## config.mk

```make
export PLATFORM = ihp-sg13g2
export DESIGN_NAME = param_regfile
export DESIGN_NICKNAME = d
export VERILOG_FILES = /design/src/rtl/param_regfile.sv
export SDC_FILE = /design/constraint.sdc
export NUM_CORES = 2
export LEC_CHECK = 0
export BUFFER_PORTS_ARGS = -buffer_cell sg13g2_buf_2
export CAP_MARGIN = 25
export CELL_PAD_IN_SITES_DETAIL_PLACEMENT = 0
export CELL_PAD_IN_SITES_GLOBAL_PLACEMENT = 1
export CORE_ASPECT_RATIO = 1.5
export CORE_MARGIN = 20
export CORE_UTILIZATION = 56
export DETAILED_ROUTE_END_ITERATION = 12
export PLACE_DENSITY_LB_ADDON = 0.25
export SETUP_SLACK_MARGIN = 0.15
export SYNTH_ARGS = -nofsm -noshare
export SYNTH_HDL_FRONTEND = slang
export SYNTH_SLANG_ARGS = --single-unit
```

## constraint.sdc

```tcl
create_clock -name clk -period 3.3 [get_ports clk]
set_input_delay 0.66 -clock clk [delete_from_list [all_inputs] [get_ports clk]]
set_output_delay 0.66 -clock clk [all_outputs]
set_load 0.02 [all_outputs]
```

## src/rtl/param_regfile.sv

```systemverilog
// param_regfile: two-read/one-write register file with a one-entry write pipeline and optional read bypass
module param_regfile #(
    parameter int ADDR_W   = 5,
    parameter int DATA_W   = 64,
    parameter int ZERO_REG = 1,
    parameter int BYPASS   = 1
) (
    input  logic                   clk,
    input  logic                   reset_n,
    input  logic                   RegWrite,
    input  logic [ADDR_W-1:0]      WriteRegister,
    input  logic [DATA_W-1:0]      WriteData,
    input  logic [ADDR_W-1:0]      ReadRegister1,
    input  logic [ADDR_W-1:0]      ReadRegister2,
    output logic [DATA_W-1:0]      ReadData1,
    output logic [DATA_W-1:0]      ReadData2,
    output logic [(1<<ADDR_W)-1:0] selectReg,
    output logic                   wr_pending
);
    localparam int NREG = 1 << ADDR_W;

    logic [DATA_W-1:0] regArray [NREG];
    logic [ADDR_W-1:0] pendAddr;
    logic [DATA_W-1:0] pendData;
    logic              captureOk;

    assign captureOk = RegWrite && !((ZERO_REG != 0) && (WriteRegister == '1));

    // Commit the held write while capturing the next one, so writes stream at one per cycle
    always_ff @(posedge clk) begin
        if (!reset_n) begin
            for (int i = 0; i < NREG; i++) regArray[i] <= '0;
            pendAddr   <= '0;
            pendData   <= '0;
            wr_pending <= 1'b0;
        end else begin
            if (wr_pending) regArray[pendAddr] <= pendData;
            wr_pending <= captureOk;
            if (captureOk) begin
                pendAddr <= WriteRegister;
                pendData <= WriteData;
            end
        end
    end

    // Reads: hardwired zero first, then the held write, then the array
    always_comb begin
        ReadData1 = ((ZERO_REG != 0) && (ReadRegister1 == '1)) ? '0 :
                    ((BYPASS != 0) && wr_pending && (ReadRegister1 == pendAddr)) ? pendData :
                    regArray[ReadRegister1];
        ReadData2 = ((ZERO_REG != 0) && (ReadRegister2 == '1)) ? '0 :
                    ((BYPASS != 0) && wr_pending && (ReadRegister2 == pendAddr)) ? pendData :
                    regArray[ReadRegister2];
        selectReg = wr_pending ? ({{(NREG-1){1'b0}}, 1'b1} << pendAddr) : '0;
    end
endmodule

```

==> results.sh <==
export IMPL_outcome="complete, but fails checks"
export IMPL_failed_checks="max-fanout violations"
export IMPL_yosysWarnings=1
export IMPL_clockBufferDepth=4
export IMPL_ys_seq_elements=2118
export IMPL_tightestPinTransition_ns=0.7707
export IMPL_drt_initial_drc_count=14266
export IMPL_avgSynthCellArea_sq_um=17.51
export IMPL_yosysUniqueCellTypes=36
export IMPL_grt_max_degree=9
export IMPL_yosysSeqAreaShare=0.4443
export IMPL_cp_required_ns=2.64
export IMPL_synthTopCellsByArea="dfrbpq_1, mux4_1, nand2_1"
export IMPL_synthCells=13334
export IMPL_metal3_usage=0.3117
export IMPL_p_leak_uw=10.51
export IMPL_via_per_inst=7.430
export IMPL_reg2reg_from="wr_pending"
export IMPL_initial_core_util=0.5635
export IMPL_die_w_um=567.2
export IMPL_grt_pass1_vias=114944
export IMPL_irDropWorstVdd_mv=12.80
export IMPL_max_freq_mhz=318.2
export IMPL_p_per_area_mw_per_mm2=243.3
export IMPL_clock_sinks=2118
export IMPL_areaGrowthSynthToFinish_pct=16.28
export IMPL_portBuffers=242
export IMPL_via_count=126413
export IMPL_worstPathMaxFanout=8
export IMPL_netlist_area_leader_share=0.4443
export IMPL_hpwl_um=615100
export IMPL_holdCritPathClass="register to register"
export IMPL_final_area_sq_mm=0.2715
export IMPL_grt_pass1_wl_um=1083000
export IMPL_worstSetupPathType="input port to primary output"
export IMPL_report_final_hold_viol_count=0
export IMPL_rows=208
export IMPL_hold_end="regArray[24][29]"
export IMPL_min_path_cells=2
export IMPL_fp_dieH_um=830.9
export IMPL_whs_ns=0.3076
export IMPL_htreeDepth=6
export IMPL_slew_headroom=0.6926
export IMPL_setup_violations=0
export IMPL_post_route_util=0.6553
export IMPL_tap_cells=0
export IMPL_yosys_area_top_type="dfrbpq_1"
export IMPL_ff2ff_path_depth=10
export IMPL_start_kind="input port"
export IMPL_finalCriticalPeriod_ns=3.143
export IMPL_drc=0
export IMPL_antenna_found_initial=5
export IMPL_placed_area_sq_mm=0.2527
export IMPL_ios=243
export IMPL_grt_use_metal4=0.04969
export IMPL_gp_congestion=0.5859
export IMPL_gr_max_usage_layer="Metal2"
export IMPL_cts_buffers_inserted=338
export IMPL_hold_start="regArray[24][29]"
export IMPL_core_sq_mm=0.4144
export IMPL_grt_usage=0.2076
export IMPL_drv_fanout=1
export IMPL_overflow=0
export IMPL_cp_arrival_ns=2.48
export IMPL_cts_tree="done"
export IMPL_cts_hold_buf=0
export IMPL_crit_path_end_kind="primary output"
export IMPL_drv_slew=0
export IMPL_drive_gt1_frac=0.08237
export IMPL_firstDrtPassIters=6
export IMPL_rsz0062_at_grt="yes"
export IMPL_totalWireLength_um=793700
export IMPL_path_clk_slew_ns=0.03
export IMPL_ant_nets=0
export IMPL_post_drt_wl_per_cell_um=46.65
export IMPL_gr_usage_metal2=0.4818
export IMPL_rrSetupSlack_ns=0.50
export IMPL_ctsRootBufferMaster="buf_16"
export IMPL_synth_area_sq_mm=0.2335
export IMPL_r2r_end="regArray[7][27]"
export IMPL_die_area_sq_mm=0.4713
export IMPL_max_cap_violations=0
export IMPL_skew_ns=0.01895
export IMPL_final_nets=17037
export IMPL_clkLatencyLatePin_ns=0.46
export IMPL_timing_final_crit_share=0.9524
==> report_power, final <==
group / total [uW] / internal [uW] / switching (uW)
clock network: 26100 / 17300 / 8840
logic: 4890 / 1840 / 3040
registers: 35000 / 34900 / 123
total: 66100 / 54000 / 12000
==> registers in the layout, summed over array words and instances, names as in the netlist <==
register    count
regArray     2048
pendData       64
pendAddr        5
wr_pending      1
==> area by class of cell <==
class	count	area, sq um
clock buffer	393	17830
multi-input combinational	9537	109000
clock inverter	1	7.258
inverter	24	156.0
antenna	4	21.77
tie	2118	15370
timing repair buffer	2818	25380
sequential	2118	103800
fill	20189	142900
==> placed cells by master (no fill, tap or decap), types with 17 or more instances in the layout <==
cell type / netlist / final
buf_16: 9 / 402
a22oi_1: 61 / 61
nor2b_1: 208 / 205
buf_4: 338 / 151
buf_2: 429 / 625
mux2_1: 679 / 679
nand2b_1: 303 / 303
nor2_2: 20 / 22
buf_1: 566 / 1889
nand3_1: 27 / 27
tiehi: 1 / 2118
a221oi_1: 401 / 401
and2_1: 284 / 282
a21o_1: 129 / 116
buf_8: 312 / 144
o21ai_1: 1734 / 1734
dfrbpq_1: 2118 / 2113
nand4_1: 17 / 17
nor2_1: 60 / 58
a21oi_1: 2160 / 2157
mux4_1: 634 / 634
nand2_1: 2769 / 2769
==> per-stage QoR <==
stage	worst slack (ns)	total power, uW	instances	setup TNS, ns
after floorplan	0.9244	38290	15451	0
after global placement	-0.4154	39900	16595	-0.6072
after detailed placement	-0.3869	39940	16595	-0.4561
after CTS	0.04873	65460	17000	0
after global routing	0.06767	66860	17009	0
final	0.1572	66050	17013	0
==> cells by family (layout without fill, tap and decap cells) <==
kind of cell              after synthesis  count (layout)  synth area share
xor gates and xnor gates               10              10         0.0006216
muxes                                1313            1313            0.1562
other                                   1            2122        0.00003108
AOI/OAI and AO/OA                    4485            4485            0.1861
buffers and inverters                1678            3236           0.08919
and+or+nand+nor                      3729            3729            0.1235
DFF                                  2118            2118            0.4443
==> repair_timing <==
item                       CTS  global route
setup buffers               11             9
pin swaps                   19            33
hold endpoints to repair     0             0
resized for setup           66            99
setup endpoints to repair   71            75
==> critical path: stages <==
cell and delay [ns]:
buf_2 0.24, inv_2 0.30, buf_8 0.18, buf_8 0.11
o21ai_1 0.05, a221oi_1 0.10, a221oi_1 0.45, buf_1 0.17
a21o_1 0.09, buf_8 0.09
==> worst max-delay path by stage <==
stage / from / to / slack, ns / cells after the start
6_report: ReadRegister1[4] / ReadData1[22] / 0.16 / 10
5_1_grt: ReadRegister2[0] / ReadData2[20] / 0.07 / 13
4_1_cts: ReadRegister2[2] / ReadData2[62] / 0.05 / 12
3_5_place_dp: ReadRegister2[3] / ReadData2[62] / -0.39 / 9
3_3_place_gp: ReadRegister2[3] / ReadData2[62] / -0.42 / 9
2_1_floorplan: ReadRegister1[0] / ReadData1[31] / 0.92 / 8
==> synthesized netlist by cell type, drive strengths merged <==
library cell / n
a22oi: 61
or2: 14
nand4: 17
nor2: 80
inv: 24
and2: 285
a21oi: 2160
xor2: 4
mux4: 634
tiehi: 1
nor2b: 212
and4: 3
a21o: 129
dfrbpq: 2118
a221oi: 401
o21ai: 1734
mux2: 679
nand3: 27
or3: 4
xnor2: 6
and3: 3
nand2: 2773
buf: 1654
nor3: 7
nand2b: 304
==> layer usage <==
metal,part of all wire,vias to the layer above,wire [um]
Metal5,0.012,-,9310
Metal4,0.14,548,109600
Metal3,0.42,10586,329600
Metal2,0.43,60424,345200
Metal1,-,54855,-
No activity file was read; power rests on OpenSTA's default activity.
